[config.mk]
export PLATFORM = asap7
export DESIGN_NAME = buff_mc_en
export DESIGN_NICKNAME = d
export VERILOG_FILES = /design/src/rtl/buff_mc_en_pkg.sv /design/src/rtl/buff_mc_ring.sv /design/src/rtl/buff_mc_en.sv
export SDC_FILE = /design/constraint.sdc
export NUM_CORES = 1
export LEC_CHECK = 0
export ABC_AREA = 0
export BUFFER_PORTS_ARGS = -buffer_cell BUFx2_ASAP7_75t_R
export CORE_ASPECT_RATIO = 0.7
export CORE_MARGIN = 2
export CORE_UTILIZATION = 40
export CORNER = BC
export DETAILED_ROUTE_END_ITERATION = 12
export GPL_ROUTABILITY_DRIVEN = 1
export GPL_TIMING_DRIVEN = 0
export REMOVE_ABC_BUFFERS = 1
export SLEW_MARGIN = 10
export SYNTH_ARGS = -nofsm -noshare
export SYNTH_HDL_FRONTEND = slang
export SYNTH_SLANG_ARGS = --single-unit
[constraint.sdc]
# times in ps, capacitances in fF
create_clock -name clock -period 383 [get_ports clock]
set_input_delay 0 -clock clock [delete_from_list [all_inputs] [get_ports clock]]
set_output_delay 0 -clock clock [all_outputs]
set_load 0.5 [all_outputs]
[src/rtl/buff_mc_en_pkg.sv]
// -----------------------------------------------------------------------------
// pkg_en -- shared types for the multi-channel buffer (buff_mc_en).
//   FTk_t     : forward token (valid + data byte) stored per channel.
//   BTk_t     : back-prop token; .n is the Nack, .t/.v/.c are side-band bits.
//   stop_st_t : states of the consumer stop FSM.
// -----------------------------------------------------------------------------
package pkg_en;

  localparam int FTK_DW = 8;

  typedef struct packed {
    logic              v;
    logic [FTK_DW-1:0] d;
  } FTk_t;

  typedef struct packed {
    logic t;
    logic v;
    logic c;
    logic n;
  } BTk_t;

  typedef enum logic [1:0] {
    ST_RUN    = 2'd0,
    ST_STOP   = 2'd1,
    ST_RESUME = 2'd2
  } stop_st_t;

endpackage

[src/rtl/buff_mc_ring.sv]
// -----------------------------------------------------------------------------
// buff_mc_ring -- one channel's circular store: array, read/write pointers and
// an occupancy count. The parent only asserts push when there is room (or a
// same-cycle pop) and pop when non-empty, so the count never wraps.
// Ports:
//   clock, reset (async, active-low)
//   push / wdata : store wdata at the write pointer
//   pop          : retire the head entry
//   head         : current head entry (combinational read of the array)
//   num          : occupancy 0..DEPTH_BUFF
//   empty / full : num==0 / num==DEPTH_BUFF
// -----------------------------------------------------------------------------
module buff_mc_ring
  import pkg_en::*;
#(
  parameter int  DEPTH_BUFF = 8,
  parameter type TYPE_FWRD  = FTk_t
) (
  input  logic                        clock,
  input  logic                        reset,
  input  logic                        push,
  input  TYPE_FWRD                    wdata,
  input  logic                        pop,
  output TYPE_FWRD                    head,
  output logic [$clog2(DEPTH_BUFF):0] num,
  output logic                        empty,
  output logic                        full
);

  localparam int PTR_W = $clog2(DEPTH_BUFF);
  localparam logic [PTR_W:0] FULL_CNT = (PTR_W+1)'(DEPTH_BUFF);

  TYPE_FWRD         mem [DEPTH_BUFF];
  logic [PTR_W-1:0] wr_ptr_reg;
  logic [PTR_W-1:0] rd_ptr_reg;
  logic [PTR_W:0]   num_reg;

  // Storage is deliberately left out of reset.
  always_ff @(posedge clock) begin
    if (push) mem[wr_ptr_reg] <= wdata;
  end

  // Power-of-two depth: pointers wrap naturally at their width.
  always_ff @(posedge clock or negedge reset) begin
    if (!reset) begin
      wr_ptr_reg <= '0;
      rd_ptr_reg <= '0;
      num_reg    <= '0;
    end else begin
      if (push) wr_ptr_reg <= wr_ptr_reg + 1'b1;
      if (pop)  rd_ptr_reg <= rd_ptr_reg + 1'b1;
      case ({push, pop})
        2'b10:   num_reg <= num_reg + 1'b1;
        2'b01:   num_reg <= num_reg - 1'b1;
        default: num_reg <= num_reg;
      endcase
    end
  end

  assign head  = mem[rd_ptr_reg];
  assign num   = num_reg;
  assign empty = (num_reg == '0);
  assign full  = (num_reg == FULL_CNT);

endmodule

[src/rtl/buff_mc_en.sv]
// -----------------------------------------------------------------------------
// buff_mc_en -- NUM_CH independent FIFO channels sharing one read port.
// Ports:
//   clock, reset (async, active-low)
//   I_We[c], I_FTk[c] : per-channel write; a token is written only when .v=1
//   O_BTk[c]          : .n = registered occupancy hysteresis Nack,
//                       .t/.v/.c = I_BTk side-band passed straight through
//   I_Re, I_Sel       : pop one entry from channel I_Sel
//   O_FTk             : popped token, registered; '0 on cycles with no pop
//   I_BTk             : consumer back-prop; .n drives the RUN/STOP/RESUME FSM
//   O_Empty, O_Full   : per-channel occupancy flags
//   O_Ovf             : sticky per-channel "write refused while full"
// Build option: define BUFF_MC_BYPASS_EN to let a write to an empty channel
// that is being read in the same cycle go straight to O_FTk.
// -----------------------------------------------------------------------------
module buff_mc_en
  import pkg_en::*;
#(
  parameter int  NUM_CH     = 4,
  parameter int  DEPTH_BUFF = 8,
  parameter int  THRESH_HI  = 6,
  parameter int  THRESH_LO  = 3,
  parameter type TYPE_FWRD  = FTk_t
) (
  input  logic                                         clock,
  input  logic                                         reset,
  input  logic [NUM_CH-1:0]                            I_We,
  input  TYPE_FWRD [NUM_CH-1:0]                        I_FTk,
  output BTk_t [NUM_CH-1:0]                            O_BTk,
  input  logic                                         I_Re,
  input  logic [(NUM_CH > 1 ? $clog2(NUM_CH) : 1)-1:0] I_Sel,
  output TYPE_FWRD                                     O_FTk,
  input  BTk_t                                         I_BTk,
  output logic [NUM_CH-1:0]                            O_Empty,
  output logic [NUM_CH-1:0]                            O_Full,
  output logic [NUM_CH-1:0]                            O_Ovf
);

  localparam int SEL_W = (NUM_CH > 1) ? $clog2(NUM_CH) : 1;
  localparam int CNT_W = $clog2(DEPTH_BUFF) + 1;
  localparam logic [CNT_W-1:0] HI_CNT = CNT_W'(THRESH_HI);
  localparam logic [CNT_W-1:0] LO_CNT = CNT_W'(THRESH_LO);

  stop_st_t          state_reg;
  TYPE_FWRD          o_ftk_reg;
  logic [NUM_CH-1:0] nack_reg;
  logic [NUM_CH-1:0] ovf_reg;

  TYPE_FWRD          head [NUM_CH];
  logic [CNT_W-1:0]  num  [NUM_CH];
  logic [NUM_CH-1:0] empty;
  logic [NUM_CH-1:0] full;
  logic [NUM_CH-1:0] sel_hit;
  logic [NUM_CH-1:0] pop_ch;
  logic [NUM_CH-1:0] push_ch;
  logic [NUM_CH-1:0] wr_req;

  // Selected-channel view. An out-of-range I_Sel matches no channel, so it
  // looks empty with no write: neither a pop nor a bypass can follow.
  logic     sel_empty;
  logic     sel_we;
  TYPE_FWRD sel_head;
  TYPE_FWRD sel_in;

  always_comb begin
    sel_empty = 1'b1;
    sel_we    = 1'b0;
    sel_head  = '0;
    sel_in    = '0;
    for (int c = 0; c < NUM_CH; c++) begin
      if (I_Sel == SEL_W'(c)) begin
        sel_empty = empty[c];
        sel_we    = I_We[c];
        sel_head  = head[c];
        sel_in    = I_FTk[c];
      end
    end
  end

  logic pop_any;
  logic byp;

  assign pop_any = I_Re & (state_reg == ST_RUN) & ~sel_empty;

`ifdef BUFF_MC_BYPASS_EN
  assign byp = I_Re & (state_reg == ST_RUN) & sel_empty & sel_we & sel_in.v;
`else
  assign byp = 1'b0;
`endif

  genvar gi;
  generate
    for (gi = 0; gi < NUM_CH; gi++) begin : g_ch
      assign sel_hit[gi] = (I_Sel == SEL_W'(gi));
      assign pop_ch[gi]  = pop_any & sel_hit[gi];
      assign wr_req[gi]  = I_We[gi] & I_FTk[gi].v;
      // A full channel still accepts a write when it is popped this cycle;
      // a bypassed token never enters storage.
      assign push_ch[gi] = wr_req[gi] & (~full[gi] | pop_ch[gi]) & ~(byp & sel_hit[gi]);

      buff_mc_ring #(
        .DEPTH_BUFF (DEPTH_BUFF),
        .TYPE_FWRD  (TYPE_FWRD)
      ) u_ring (
        .clock (clock),
        .reset (reset),
        .push  (push_ch[gi]),
        .wdata (I_FTk[gi]),
        .pop   (pop_ch[gi]),
        .head  (head[gi]),
        .num   (num[gi]),
        .empty (empty[gi]),
        .full  (full[gi])
      );

      // Hysteresis between LO and HI keeps the Nack from chattering.
      always_ff @(posedge clock or negedge reset) begin
        if (!reset) begin
          nack_reg[gi] <= 1'b0;
        end else if (num[gi] >= HI_CNT) begin
          nack_reg[gi] <= 1'b1;
        end else if (num[gi] < LO_CNT) begin
          nack_reg[gi] <= 1'b0;
        end
      end

      always_ff @(posedge clock or negedge reset) begin
        if (!reset) begin
          ovf_reg[gi] <= 1'b0;
        end else if (wr_req[gi] & full[gi] & ~pop_ch[gi]) begin
          ovf_reg[gi] <= 1'b1;
        end
      end

      assign O_BTk[gi] = '{t: I_BTk.t, v: I_BTk.v, c: I_BTk.c, n: nack_reg[gi]};
    end
  endgenerate

  // Stop FSM: one Nack cycle costs STOP + RESUME, i.e. two pop-free cycles.
  always_ff @(posedge clock or negedge reset) begin
    if (!reset) begin
      state_reg <= ST_RUN;
    end else begin
      case (state_reg)
        ST_RUN:    if (I_BTk.n) state_reg <= ST_STOP;
        ST_STOP:   if (!I_BTk.n) state_reg <= ST_RESUME;
        ST_RESUME: state_reg <= I_BTk.n ? ST_STOP : ST_RUN;
        default:   state_reg <= ST_RUN;
      endcase
    end
  end

  always_ff @(posedge clock or negedge reset) begin
    if (!reset) begin
      o_ftk_reg <= '0;
    end else if (pop_any) begin
      o_ftk_reg <= sel_head;
    end else if (byp) begin
      o_ftk_reg <= sel_in;
    end else begin
      o_ftk_reg <= '0;
    end
  end

  assign O_FTk   = o_ftk_reg;
  assign O_Empty = empty;
  assign O_Full  = full;
  assign O_Ovf   = ovf_reg;

endmodule

**After elaboration in Yosys (flattened, before gate mapping)**

Memories as Yosys holds them, arrays and structs flattened.
Index checks and enable logic that the tools add are counted.

- Register bits after elaboration: 59
- Output and inout bits: 37
- Memories: 4
- Bits of input ports: 49
- RAM bits: 288

- Order comparisons: 8
- $add $sub $neg: 16
- Reductions and logical operators: 15
- Bitwise operators: 35
- Equality and inequality tests: 19
- Muxes and demuxes: 33

Memory list:

| memory | words | bits a word | read ports | clocked after Yosys merged registers in | write ports | line | RTL |
|---|---|---|---|---|---|---|---|
| g_ch[0].u_ring.mem | 8 | 9 | 1 | 0 | 1 | buff_mc_ring.sv:33 | `TYPE_FWRD mem [DEPTH_BUFF];` |
| g_ch[1].u_ring.mem | 8 | 9 | 1 | 0 | 1 | buff_mc_ring.sv:33 |  |
| g_ch[2].u_ring.mem | 8 | 9 | 1 | 0 | 1 | buff_mc_ring.sv:33 |  |
| g_ch[3].u_ring.mem | 8 | 9 | 1 | 0 | 1 | buff_mc_ring.sv:33 |  |

Operators with widths:

| cell | number |
|---|---|
| $mux 9 | 5 |
| $pmux 4 s2 | 4 |
| $add 3x1->3 const B | 8 |
| $and 1x1->1 | 22 |
| $mux 1 | 21 |
| $add 4x1->4 const B | 4 |
| $eq 4x4->1 const B | 4 |
| $ge 4x3->1 const B | 4 |
| $logic_not 4->1 | 4 |
| $lt 4x2->1 const B | 4 |
| $reduce_bool 2->1 | 8 |
| $sub 4x1->4 const B | 4 |
| $eq 2x2->1 const B | 7 |
| $eq 2x1->1 const B | 6 |
| $not 1->1 | 9 |
| $pmux 2 s3 | 1 |
| $logic_not 2->1 | 2 |
| $mux 2 | 2 |
| $ne 2x2->1 const B | 2 |
| $or 1x1->1 | 4 |
| $reduce_and 2->1 | 1 |

**Depth between registers and ports, before layout**

Gate-level depths: netlist of the first run.

- Depth after elaboration: 12
- Mapped depth: 12
- Gate-level depth less buffers: 9

**By module**

A second synthesis of the first run with hierarchy kept.

- Cells, all modules: 1846
- Area, all modules: 244.988 µm²

Modules (own cells, without submodules):

| module | instances | area an instance (µm²) | seq. area each (µm²) | cells an instance |
|---|---|---|---|---|
| buff_mc_ring at g_ch[1].u_ring ... | 3 | 56.585 | 24.786 | 422 |
| buff_mc_ring at g_ch[0].u_ring | 1 | 56.556 | 24.786 | 423 |
| buff_mc_en | 1 | 18.677 | 7.203 | 157 |

**Worst setup path after synthesis of the first run**

Ideal clock, no wire load.

- Path kind: register to register
- Start: reg g_ch[2].u_ring.num_reg[1]
- End: reg g_ch[2].u_ring.num_reg[3]
- Cell stages (with the launch flop): 12
- Data arrival time: 264.7 ps
- Setup slack: 103.4 ps
- Library setup time: 14.8 ps
- Buffers on the path: 2
- Required time: 368.2 ps
- Cell sequence: DFFASRHQNx1 -> AND4x2 -> OR4x1 -> BUFx6f -> BUFx3 -> NOR2x2 -> INVx2 -> MAJx2 -> FAx1 -> AND3x1 -> OR3x1 -> AND3x1

- Word-level cells in the longest chain between the ends: 10
- Elaborated cells between the ends (all ways): 16
- Classes of those cells: add/sub: 2; eq/ne: 3; mux: 3; bitwise: 6; reduce/logical: 2

Ends and longest elaborated chain:

| item | line | RTL |
|---|---|---|
| from (decl) | buff_mc_ring.sv:36 | `logic [PTR_W:0] num_reg;` |
| from (signal assigned) | buff_mc_ring.sv:53 | `2'b10: num_reg <= num_reg + 1'b1;` |
| from (signal assigned) | buff_mc_ring.sv:54 | `2'b01: num_reg <= num_reg - 1'b1;` |
| from (signal assigned) | buff_mc_ring.sv:55 | `default: num_reg <= num_reg;` |
| $logic_not 4->1 (*) | buff_mc_ring.sv:62 | `assign empty = (num_reg == '0);` |
| via g_ch[2].u_ring.empty | buff_mc_ring.sv:26 | `output logic empty,` |
| $mux 1 (*) (2 in a row) | buff_mc_en.sv:71 | `if (I_Sel == SEL_W'(c)) begin` |
| $not 1->1 (*) | buff_mc_en.sv:83 | `assign pop_any = I_Re & (state_reg == ST_RUN) & ~sel_empty;` |
| $and 1x1->1 (*) | buff_mc_en.sv:83 |  |
| $and 1x1->1 (*) | buff_mc_en.sv:95 | `assign pop_ch[gi] = pop_any & sel_hit[gi];` |
| $or 1x1->1 | buff_mc_en.sv:99 | `assign push_ch[gi] = wr_req[gi] & (~full[gi] \| pop_ch[gi]) & ~(byp & sel_hit[gi]);` |
| $and 1x1->1 | buff_mc_en.sv:99 |  |
| $eq 2x1->1 or $eq 2x2->1 (tied branches) | buff_mc_ring.sv:52 | `case ({push, pop})` |
| $pmux 4 s2 or $reduce_bool 2->1 (tied branches) | n/a |  |

The timed path passes the listed nets; every way through them passes the cells marked *.
A chain may end at the register's enable or synchronous reset.

**Final worst setup path of the first run**

- Start: reg state_reg[0]
- End: mem g_ch[0].u_ring.mem[2][4] (netlist name)

- Word-level cells in the longest chain between the ends: 8

Ends and longest elaborated chain:

| item | line | RTL |
|---|---|---|
| from (decl) | buff_mc_en.sv:44 | `stop_st_t state_reg;` |
| from (signal assigned) | buff_mc_en.sv:147 | `ST_RESUME: state_reg <= I_BTk.n ? ST_STOP : ST_RUN;` |
| $logic_not 2->1 | buff_mc_en.sv:83 |  |
| $and 1x1->1 (2 in a row) | buff_mc_en.sv:83 |  |
| $and 1x1->1 | buff_mc_en.sv:95 |  |
| $or 1x1->1 | buff_mc_en.sv:99 |  |
| $and 1x1->1 | buff_mc_en.sv:99 |  |
| $mux 1 | buff_mc_ring.sv:40 | `if (push) mem[wr_ptr_reg] <= wdata;` |
| $mux 1 (not written as such) | buff_mc_ring.sv:40 |  |
| to (decl) | buff_mc_ring.sv:33 |  |

No other way between the ends.

==> results.md, run 1 <==
Status
• run status: finished clean

Placement
• number of cells after detailed placement: 2001
• half-perimeter wire length after detailed placement: 3490 um
• Final Wtd Congestion: 0.538
• number of port buffers: 70

Floorplan
• IO Pins: 86
• area of the placeable core: 595 um2
• starting utilization of the core area: 40.8%
• die outline area: 822 um2
• die outline height: 24.6 um
• # rows: 75
• Die Wd: 33.4 um

STA
• final setup skew: 9.12 ps
• final max-slew violation count: 0
• Min Clock Period, post-route: 335 ps
• Tightest Pin Transition: 204 ps
• upper clock frequency limit: 2990 MHz
• final critical-path share of the clock period: 87.4%
• Slew headroom: 36.1%
• RSZ-0062 raised after global routing: no
• hold violation total from the final report: 0
• tightest hold margin: 0.0314 ps
• final-report setup violation count: 0

Route
• Antenna Violating Nets Remaining: 0
• via total after detailed routing: 16851
• first drt pass iteration count: 4
• number of design-rule violations left by the first detailed-router iteration: 420
• remaining design rule violation count: 0
• average wire per cell in the routed design: 2.33 um
• routed wire length: 5280 um
• Vias per Instance: 7.44

Synth
• most used standard cell by instance count after synthesis: NAND2x1_ASAP7_75t_R
• cell types with the largest area share after synthesis: DFFHQNx1_ASAP7_75t_R, NAND2x1_ASAP7_75t_R, DFFASRHQNx1_ASAP7_75t_R, OA21x2_ASAP7_75t_R, AND2x2_ASAP7_75t_R
• cell count after synthesis: 1810
• sequential share of the synthesized area: 43.9%
• number of warnings printed during yosys synthesis: 1
• cell area after technology mapping: 243 um2
• count of state elements after synthesis: 347
• cell accounting for the most synthesized area: DFFHQNx1_ASAP7_75t_R
• Main synth FF type: DFFHQNx1_ASAP7_75t_R
• mean cell area of the mapped netlist: 0.134 um2
• share of async-settable or async-resettable flops after synthesis: 17.0%
• number of library cell types mapped by synthesis: 45
• most numerous cell types in the synthesized netlist: NAND2x1_ASAP7_75t_R, DFFHQNx1_ASAP7_75t_R, OA21x2_ASAP7_75t_R
• top-area cell type share of the netlist area: 34.6%

Pwr
• areal power density over the cells: 26200 nW/um2
• Static Leak: 160 nW
• worst vdd ir: 7.08 mV

Clocking
• clock input transition at the sequential cells of the worst setup and hold paths: 17 ps
• number of clock buffers inserted by TritonCTS: 19
• post-CTS setup buffer count: 0
• Clock Sink Count: 347
• clock root cell: BUFx8_ASAP7_75t_R
• # hold bufs at CTS: 229
• source-to-sink clock delay at the later pin of the worst-skew pair: 71 ps
• number of resized instances in the post-cts repair step: 0
• Max H-tree Level: 1
• TritonCTS clock tree: done
• maximum root-to-sink buffer count: 3

Global route
• GRT Total Usage: 7.45%
• first-pass GRT wire length: 8050 um
• sum of overflow across all layers after global routing: 0
• number of global-route vias before repair: 15005
• pin count of the biggest net entering global routing: 38

Flow run
• Max-Cap Viols: 0

Setup path
• data arrival at the endpoint of the critical path: 391 ps
• maximum fanout count along the critical path: 37
• required time worst endpoint: 439 ps
• worst setup path class: flop to flop
• sort of element at the end of the critical path: flop
• Startpoint Class: flop

Min path
• Hold/Removal Path Class: input port to output pin

Cells and area
• final instance count without filler cells: 2265
• combined flip-flop and latch cell area: 106 um2
• number of flip-flops under the largest register name: 288
• share of post-route cells with drive strength above 1: 38.5%
• footprint of the multi-input gates: 115 um2
• count of nets after finishing: 2119
• fill cell count: 2977
• layout overhead on the synthesized area: 11.3%
• number of inserted diodes: 0

## placed cells by master, fill, tap and decap left out, types with 3 or more instances in the layout
cell / Yosys / layout
OA211x2_ASAP7_75t_R: 74 / 74
DFFHQNx1_ASAP7_75t_R: 288 / 288
BUFx8_ASAP7_75t_R: 0 / 3
XNOR2x2_ASAP7_75t_R: 22 / 22
AOI211x1_ASAP7_75t_R: 4 / 4
OR2x2_ASAP7_75t_R: 6 / 6
BUFx16f_ASAP7_75t_R: 0 / 16
BUFx6f_ASAP7_75t_R: 14 / 4
AOI21x1_ASAP7_75t_R: 4 / 4
AOI22x1_ASAP7_75t_R: 32 / 32
AO211x2_ASAP7_75t_R: 8 / 8
BUFx12_ASAP7_75t_R: 0 / 3
OAI21x1_ASAP7_75t_R: 11 / 11
DFFASRHQNx1_ASAP7_75t_R: 59 / 59
OA21x2_ASAP7_75t_R: 204 / 204
AO32x1_ASAP7_75t_R: 66 / 66
NOR3x1_ASAP7_75t_R: 3 / 3
AND2x2_ASAP7_75t_R: 107 / 107
AO33x2_ASAP7_75t_R: 14 / 14
BUFx2_ASAP7_75t_R: 77 / 302
AND3x1_ASAP7_75t_R: 38 / 38
OR5x1_ASAP7_75t_R: 4 / 4
BUFx10_ASAP7_75t_R: 0 / 4
NAND2x2_ASAP7_75t_R: 6 / 6
FAx1_ASAP7_75t_R: 5 / 5
INVx3_ASAP7_75t_R: 0 / 5
TIEHIx1_ASAP7_75t_R: 1 / 59
XOR2x2_ASAP7_75t_R: 3 / 3
AO21x1_ASAP7_75t_R: 100 / 100
OR4x1_ASAP7_75t_R: 16 / 16
NAND2x1_ASAP7_75t_R: 314 / 314
INVx1_ASAP7_75t_R: 200 / 201
AND4x2_ASAP7_75t_R: 3 / 3
OR3x1_ASAP7_75t_R: 52 / 52
AO22x1_ASAP7_75t_R: 3 / 3
AOI221x1_ASAP7_75t_R: 3 / 3
NOR2x1_ASAP7_75t_R: 10 / 10
## layout make-up
class                           instances  share of cell area [%]
Clock buffer                           22                    2.45
Clock inverter                         11                   0.503
Inverter                              202                    3.29
Multi-Input combinational cell       1124                    42.4
Sequential cell                       347                    39.4
Tap cell                              188                    2.03
Tie cell                               59                   0.956
Timing Repair Buffer                  312                    8.91
## path summary, 6_finish.rpt
| kind | from | end | slack (ps) | cells past startpoint |
|---|---|---|---|---|
| max | state_reg[0]$_DFFE_PN0P_ | g_ch[0].u_ring.mem[2][4]$_DFFE_PP_ | 48 | 5 |
| min | I_BTk[3] | O_BTk[11] | 0.03 | 0 |
| max reg2reg | state_reg[0]$_DFFE_PN0P_ | g_ch[0].u_ring.mem[2][4]$_DFFE_PP_ | 48 | 5 |
| min reg2reg | g_ch[1].u_ring.mem[4][8]$_DFFE_PP_ | g_ch[1].u_ring.mem[4][8]$_DFFE_PP_ | 34 | 1 |
| max in group asynchronous | reset | g_ch[3].u_ring.wr_ptr_reg[0]$_DFFE_PN0P_ | 320 | 7 |
| min in group asynchronous | reset | g_ch[1].u_ring.wr_ptr_reg[2]$_DFFE_PN0P_ | 6 | 6 |
## where the power goes
group          leakage (nW)  total [mW]  internal (mW)  switching (mW)
Clock                  7.41        1.02          0.511           0.510
Combinational           104        3.03           1.72            1.30
Sequential             48.3        3.01           2.43           0.583
## through the flow
step / worst slack (ps) / setup TNS [ps] / instance area (um2) / total power [mW] / utilization, %
after global placement: -35.4 / -250 / 243 / 5.91 / 40.8
after detailed placement: 57.0 / 0 / 245 / 5.95 / 41.2
after global routing: 40.8 / 0 / 270 / 7.28 / 45.4
after floorplan: 45.2 / 0 / 232 / 5.51 / -
after CTS: 54.5 / 0 / 270 / 7.06 / 45.3
final: 48.1 / 0 / 270 / 7.06 / 45.4
## kinds of logic after synthesis
group	share of synthesized area, %
other	0.0180
AND/OR/NAND/NOR	21.0
XOR/XNOR	1.73
flip-flops	43.9
buffers and inverters	8.90
adder cells (fa/ha/maj)	0.475
AO/OA/AOI/OAI	24.0
## critical path: stages (launching register included)
cell,delay [ps]
DFFASRHQNx1_ASAP7_75t_R,50
NAND3x1_ASAP7_75t_R,41
OR4x2_ASAP7_75t_R,39
NAND2x1_ASAP7_75t_R,67
NAND2x1_ASAP7_75t_R,73
AO32x1_ASAP7_75t_R,32
## per-layer routing
metal / GRT usage (%) / part of all wire [%] / wire [um] / up-vias
M2: 19.0 / 43 / 2290 / 9418
M5: 0.962 / 1.9 / 101 / 12
M1: - / - / - / 6523
M6: 0.0442 / 0.057 / 3 / 0
M7: 0 / 0 / 0 / -
M4: 1.50 / 7.9 / 419 / 102
M3: 14.7 / 47 / 2470 / 796
No activity file was read; power rests on OpenSTA's default activity.
==> inputs of run 2 (changes only) <==
- CORE_MARGIN: 2 -> not set
==> run 2 against run 1 <==
  * Hold slack unchanged
  * Design area increased by 0.36%
  * Utilization decreased by 0.43 points
  * Clock power increased by 4%
  * Flip-flop and latch count unchanged
  * Worst setup slack got worse by 1.5 ps
  * Highest routed layer unchanged
==> results.md, run 2 (same netlist as run 1, synthesis figures left out) <==
Setup path
• maximum fanout count along the critical path: 37, unchanged
• register-to-register setup slack: 47 ps, about the same
• sort of element at the end of the critical path: flop
• required time worst endpoint: 438 ps, about the same
• CP delay by family, top: simple AND/OR/NAND/NOR gates
• Buffers & Inverters on Critical Path: 0, unchanged
• peak per-stage delay on the critical path: 71 ps, -2 ps
• most common cell type on the critical path: NAND2x1_ASAP7_75t_R
• Startpoint Class: flop
• worst setup path class: flop to flop
• data arrival at the endpoint of the critical path: 392 ps, about the same
• critical path, cell by cell: NAND3x1 -> OR4x2 -> NAND2x1 -> NAND2x1 -> AO32x1
• slowest stage cell on the critical path: NAND2x1_ASAP7_75t_R

Global route
• M2 Use GR: 21.9%, +2.8 points
• first-pass GRT wire length: 7880 um, -2.1%
• GR peak layer: M2
• GRT Total Usage: 8.54%, +1.1 points
• number of global-route vias before repair: 15132, +0.85%
• M4 usage: 1.34%, -0.15 points
• pin count of the biggest net entering global routing: 38, unchanged
• sum of overflow across all layers after global routing: 0, unchanged
• GR Layer Usage M3: 17.1%, +2.5 points

Cells and area
• fill cell count: 3060, +2.8%
• number of inserted diodes: 0, unchanged
• leading cell type in the layout, fill and taps excluded: NAND2x1_ASAP7_75t_R
• number of flip-flops under the largest register name: 288, unchanged
• final non-filler cell area: 271 um2, +0.36%
• commonest cells after routing, fill and taps aside: NAND2x1_ASAP7_75t_R, BUFx2_ASAP7_75t_R, DFFHQNx1_ASAP7_75t_R
• final instance count without filler cells: 2275, +0.44%
• layout overhead on the synthesized area: 11.7%
• count of nets after finishing: 2125, +0.28%
• share of post-route cells with drive strength above 1: 38.8%, +0.25 points

Route
• Vias per Instance: 7.36, -1.1%
• wire length on M3: 2420 um, -1.9%
• remaining design rule violation count: 0, unchanged
• number of design-rule violations left by the first detailed-router iteration: 366, -13%
• routed length on M4: 331 um, -21%
• first drt pass iteration count: 4, unchanged
• average wire per cell in the routed design: 2.26 um, -3.2%
• routed wire length: 5140 um, -2.7%
• Routed M2 length: 2290 um, about the same
• Antenna Violating Nets Remaining: 0, unchanged
• via total after detailed routing: 16736, -0.68%

STA
• Slew headroom: 35.5%, -0.60 points
• final setup margin: 46.6 ps, -1.45 ps
• hold violation total from the final report: 0, unchanged
• final max-slew violation count: 0, unchanged
• final-report setup violation count: 0, unchanged
• upper clock frequency limit: 2970 MHz, -0.43%
• Min Clock Period, post-route: 336 ps, +1.45 ps
• final setup skew: 7.45 ps, -1.67 ps
• Tightest Pin Transition: 206 ps, +1.91 ps
• final critical-path share of the clock period: 87.8%, +0.38 points
• RSZ-0062 raised after global routing: no

Floorplan
• starting utilization of the core area: 40.2%, -0.54 points
• Die Wd: 31.4 um, -6.0%
• die outline area: 710 um2, -14%
• die outline height: 22.6 um, -8.1%
• IO Pins: 86, unchanged
• # rows: 76, +1.3%
• area of the placeable core: 603 um2, +1.3%

Clocking
• Max H-tree Level: 1, unchanged
• source-to-sink clock delay at the later pin of the worst-skew pair: 70 ps, about the same
• number of resized instances in the post-cts repair step: 0, unchanged
• maximum root-to-sink buffer count: 3, unchanged
• clock root cell: BUFx8_ASAP7_75t_R
• clock input transition at the sequential cells of the worst setup and hold paths: 15 ps, about the same
• Clock Sink Count: 347, unchanged
• number of clock buffers inserted by TritonCTS: 19, unchanged
• TritonCTS clock tree: done

Placement
• Final Wtd Congestion: 0.554, +3.0%
• number of port buffers: 70, unchanged
• half-perimeter wire length after detailed placement: 3370 um, -3.4%
• number of cells after detailed placement: 2002, +0.050%
• worst setup timing slack at the placement stage: 59.7 ps, +2.66 ps
• placed standard-cell area: 245 um2, about the same

Min path
• Hold/Removal Path Class: input port to output pin

Pwr
• overall power after layout: 7.10 mW, +0.67%
• worst vdd ir: 6.33 mV, -11%
• Static Leak: 161 nW, +0.52%
• areal power density over the cells: 26200 nW/um2, +0.31%

Status
• run status: finished clean

Flow run
• Max-Cap Viols: 0, unchanged

[run 2: repair_timing]
| item | 4_1_cts | 5_1_grt |
|---|---|---|
| endpoints found under the hold margin | 358 | 6 |
| hold buffers | 238 | 1 |
| setup buffers | 0 | 0 |
[run 2: final timing paths]
path,from,endpoint,depth (start not counted)
min in group asynchronous,reset,g_ch[2].u_ring.num[0]$_DFFE_PN0P_,7
hold / removal,I_BTk[3],O_BTk[11],0
setup / recovery,state_reg[0]$_DFFE_PN0P_,g_ch[0].u_ring.mem[4][2]$_DFFE_PP_,5
setup reg to reg,state_reg[0]$_DFFE_PN0P_,g_ch[0].u_ring.mem[4][2]$_DFFE_PP_,5
max in group asynchronous,reset,g_ch[2].u_ring.num[1]$_DFFE_PN0P_,8
hold reg to reg,g_ch[2].u_ring.mem[2][8]$_DFFE_PP_,g_ch[2].u_ring.mem[2][8]$_DFFE_PP_,1
[run 2: power by group]
part           switching (mW)  leakage, nW  total (mW)  internal (mW)
sequential              0.593         48.3        3.02           2.43
clock                   0.503         7.88        1.06          0.560
combinational            1.30          105        3.02           1.73
[run 2: metrics by stage]
stage,hold WS [ps],TNS [ps],util (%)
detailed placement,0.0339,0,40.7
global placement,0.0339,-261,40.3
CTS,0.0287,0,44.9
floorplan,-16.9,0,-
finish,0.0314,0,44.9
global route,0.0334,0,44.9
[run 2: metal layers]
layer	vias to the layer above	part of all wire [%]
M3	719	47
M1	6537	-
M6	0	0.039
M4	97	6.4
M2	9373	45
M7	-	0
M5	10	1.8
[run 2: final cells by class]
| cell class | instances | area [um2] | area share [%] |
|---|---|---|---|
| Tie cell | 59 | 2.58 | 0.953 |
| Tap cell | 191 | 5.57 | 2.06 |
| Inverter | 202 | 8.86 | 3.27 |
| Multi-Input combinational cell | 1124 | 115 | 42.3 |
| Clock buffer | 29 | 7.48 | 2.76 |
| Clock inverter | 5 | 0.787 | 0.291 |
| Timing Repair Buffer | 318 | 24.6 | 9.09 |
| Sequential cell | 347 | 106 | 39.3 |
==> inputs of run 3 (changes only) <==
- CELL_PAD_IN_SITES_DETAIL_PLACEMENT: not set -> 1
- CELL_PAD_IN_SITES_GLOBAL_PLACEMENT: not set -> 1
- CORE_UTILIZATION: 40 -> 50
- PLACE_DENSITY_LB_ADDON: not set -> 0.1
==> run 3 against run 2 <==
  * Routed wire length up 5.8%
  * Sequential share of layout area up 0.41 points
  * Largest power group is now combinational logic
  * Worst setup slack worse by 20 ps
  * Sequential power about the same
  * Non-clock buffer count down 15
  * Via count up 0.97%
  * Largest cell class unchanged
  * Power down 0.75%
  * Flip-flop and latch count unchanged
  * Combinational power about the same
  * Die area down 19%
==> results.md, run 3 (same netlist as run 1, synthesis figures left out) <==
Route
• average wire per cell in the routed design: 2.43 um, +7.7%
• routed wire length: 5440 um, +5.8%
• number of design-rule violations left by the first detailed-router iteration: 437, +19%
• first drt pass iteration count: 4, unchanged
• Vias per Instance: 7.56, +2.7%
• remaining design rule violation count: 0, unchanged
• via total after detailed routing: 16899, +0.97%
• Antenna Violating Nets Remaining: 0, unchanged

Setup path
• sort of element at the end of the critical path: flop
• Buffers & Inverters on Critical Path: 0, unchanged
• critical path, cell by cell: NAND3x1 -> OR4x2 -> NAND2x1 -> NAND2x1 -> AO32x1
• most common cell type on the critical path: NAND2x1_ASAP7_75t_R
• number of cells on the worst reg-to-reg path: 5, unchanged
• slowest stage cell on the critical path: NAND2x1_ASAP7_75t_R
• register-to-register setup slack: 27 ps, -20 ps
• required time worst endpoint: 437 ps, about the same
• Startpoint Class: flop
• CP delay by family, top: simple AND/OR/NAND/NOR gates
• maximum fanout count along the critical path: 37, unchanged
• reg-to-reg endpoint: g_ch[0].u_ring.mem[2][1]$_DFFE_PP_
• peak per-stage delay on the critical path: 74 ps, +3 ps
• data arrival at the endpoint of the critical path: 410 ps, +19 ps
• worst flop-to-flop path startpoint: state_reg[0]$_DFFE_PN0P_
• worst setup path class: flop to flop

Floorplan
• IO Pins: 86, unchanged
• area of the placeable core: 475 um2, -21%
• die outline area: 578 um2, -19%
• Die Wd: 28.3 um, -9.9%
• die outline height: 20.4 um, -9.6%
• # rows: 67, -12%
• starting utilization of the core area: 51.1%, +11 points

Clocking
• Max H-tree Level: 1, unchanged
• maximum root-to-sink buffer count: 3, unchanged
• source-to-sink clock delay at the later pin of the worst-skew pair: 69 ps, about the same
• clock root cell: BUFx8_ASAP7_75t_R
• TritonCTS clock tree: done
• Clock Sink Count: 347, unchanged
• number of clock buffers inserted by TritonCTS: 19, unchanged
• clock input transition at the sequential cells of the worst setup and hold paths: 20 ps, +4 ps

Cells and area
• count of nets after finishing: 2110, -0.71%
• leading cell type in the layout, fill and taps excluded: NAND2x1_ASAP7_75t_R
• number of inserted diodes: 0, unchanged
• footprint of the multi-input gates: 115 um2, unchanged
• share of post-route cells with drive strength above 1: 38.3%, -0.47 points
• commonest cells after routing, fill and taps aside: NAND2x1_ASAP7_75t_R, BUFx2_ASAP7_75t_R, DFFHQNx1_ASAP7_75t_R
• layout overhead on the synthesized area: 10.5%
• final core occ: 56.4%, +12 points
• fill cell count: 3346, +9.3%
• combined flip-flop and latch cell area: 106 um2, unchanged
• final instance count without filler cells: 2236, -1.7%
• number of flip-flops under the largest register name: 288, unchanged

Global route
• sum of overflow across all layers after global routing: 0, unchanged
• first-pass GRT wire length: 8400 um, +6.6%
• number of global-route vias before repair: 15836, +4.7%
• pin count of the biggest net entering global routing: 38, unchanged
• GRT Total Usage: 11.2%, +2.7 points

STA
• final-report setup violation count: 0, unchanged
• Slew headroom: 35.3%, -0.23 points
• upper clock frequency limit: 2810 MHz, -5.5%
• final critical-path share of the clock period: 92.9%, +5.1 points
• final max-slew violation count: 0, unchanged
• Tightest Pin Transition: 207 ps, +0.724 ps
• final setup margin: 27.0 ps, -19.6 ps
• hold violation total from the final report: 0, unchanged
• Min Clock Period, post-route: 356 ps, +19.6 ps
• final setup skew: 9.10 ps, +1.66 ps
• RSZ-0062 raised after global routing: no
• tightest hold margin: 0.0314 ps, unchanged

Placement
• half-perimeter wire length after detailed placement: 3510 um, +4.1%
• worst setup timing slack at the placement stage: 47.1 ps, -12.6 ps
• Final Wtd Congestion: 0.558, +0.74%
• number of port buffers: 70, unchanged
• number of cells after detailed placement: 1981, -1.0%

Pwr
• areal power density over the cells: 26300 nW/um2, +0.30%
• worst vdd ir: 8.92 mV, +41%
• overall power after layout: 7.05 mW, -0.75%
• Static Leak: 159 nW, -1.0%

Min path
• capture endpoint of the worst hold path: O_BTk[11]
• Hold Path Depth: 0, unchanged
• startpoint of the most critical hold path: I_BTk[3]
• Hold/Removal Path Class: input port to output pin

Flow run
• Max-Cap Viols: 0, unchanged

Status
• run status: finished clean

run 3: cell count changes in the layout (fill, tap and decap cells not counted), sizes merged:
cell,delta
BUF,-15
CKINVDC,-1
run 3: layer usage:
layer	routed length [um]	GRT usage (%)	vias up
M3	2650	23.2	731
M4	411	1.91	91
M2	2280	28.1	9560
M7	0	0	-
M1	-	-	6505
M6	2	0.0648	0
M5	90	1.23	12
run 3: report_power, final:
| part | total, mW | internal (mW) | switching, mW |
|---|---|---|---|
| logic | 3.04 | 1.72 | 1.31 |
| clock network | 0.991 | 0.515 | 0.476 |
| registers | 3.02 | 2.43 | 0.595 |
| total | 7.05 | 4.67 | 2.38 |
run 3: area by class of cell:
class                           instances  area share (%)
Timing Repair Buffer                  303            8.73
Multi-Input combinational cell       1124            42.7
Clock buffer                           29            2.64
Tie cell                               59           0.963
Clock inverter                          4           0.103
Sequential cell                       347            39.7
Tap cell                              168            1.83
Inverter                              202            3.31
run 3: what timing repair did:
item / 4_1_cts / 5_1_grt
hold buffers: 220 / 2
endpoints found under the setup margin: 0 / 0
setup buffers: 0 / 0
resized for setup: 0 / 0
hold endpoints to repair: 350 / 2
run 3: worst max-delay path by stage:
| stage | from | endpoint | slack, ps | cells after the start |
|---|---|---|---|---|
| 6_report | state_reg[0]$_DFFE_PN0P_ | g_ch[0].u_ring.mem[2][1]$_DFFE_PP_ | 27 | 5 |
| 5_1_grt | state_reg[0]$_DFFE_PN0P_ | g_ch[0].u_ring.mem[4][0]$_DFFE_PP_ | 25 | 5 |
| 4_1_cts | state_reg[0]$_DFFE_PN0P_ | g_ch[0].u_ring.mem[4][1]$_DFFE_PP_ | 44 | 5 |
| 3_5_place_dp | state_reg[0]$_DFFE_PN0P_ | g_ch[0].u_ring.mem[4][4]$_DFFE_PP_ | 47 | 5 |
| 3_3_place_gp | g_ch[0].u_ring.rd_ptr_reg[0]$_DFFE_PN0P_ | O_FTk[5]$_DFF_PN0_ | -32 | 5 |
| 2_1_floorplan | g_ch[3].u_ring.rd_ptr_reg[0]$_DFFE_PN0P_ | O_FTk[0]$_DFF_PN0_ | 45 | 5 |
run 3: stage by stage:
stage | setup TNS [ps] | instance area, um2
finish | 0 | 268
global placement | -213 | 242
detailed placement | 0 | 244
global route | 0 | 268
floorplan | 0 | 232
CTS | 0 | 268
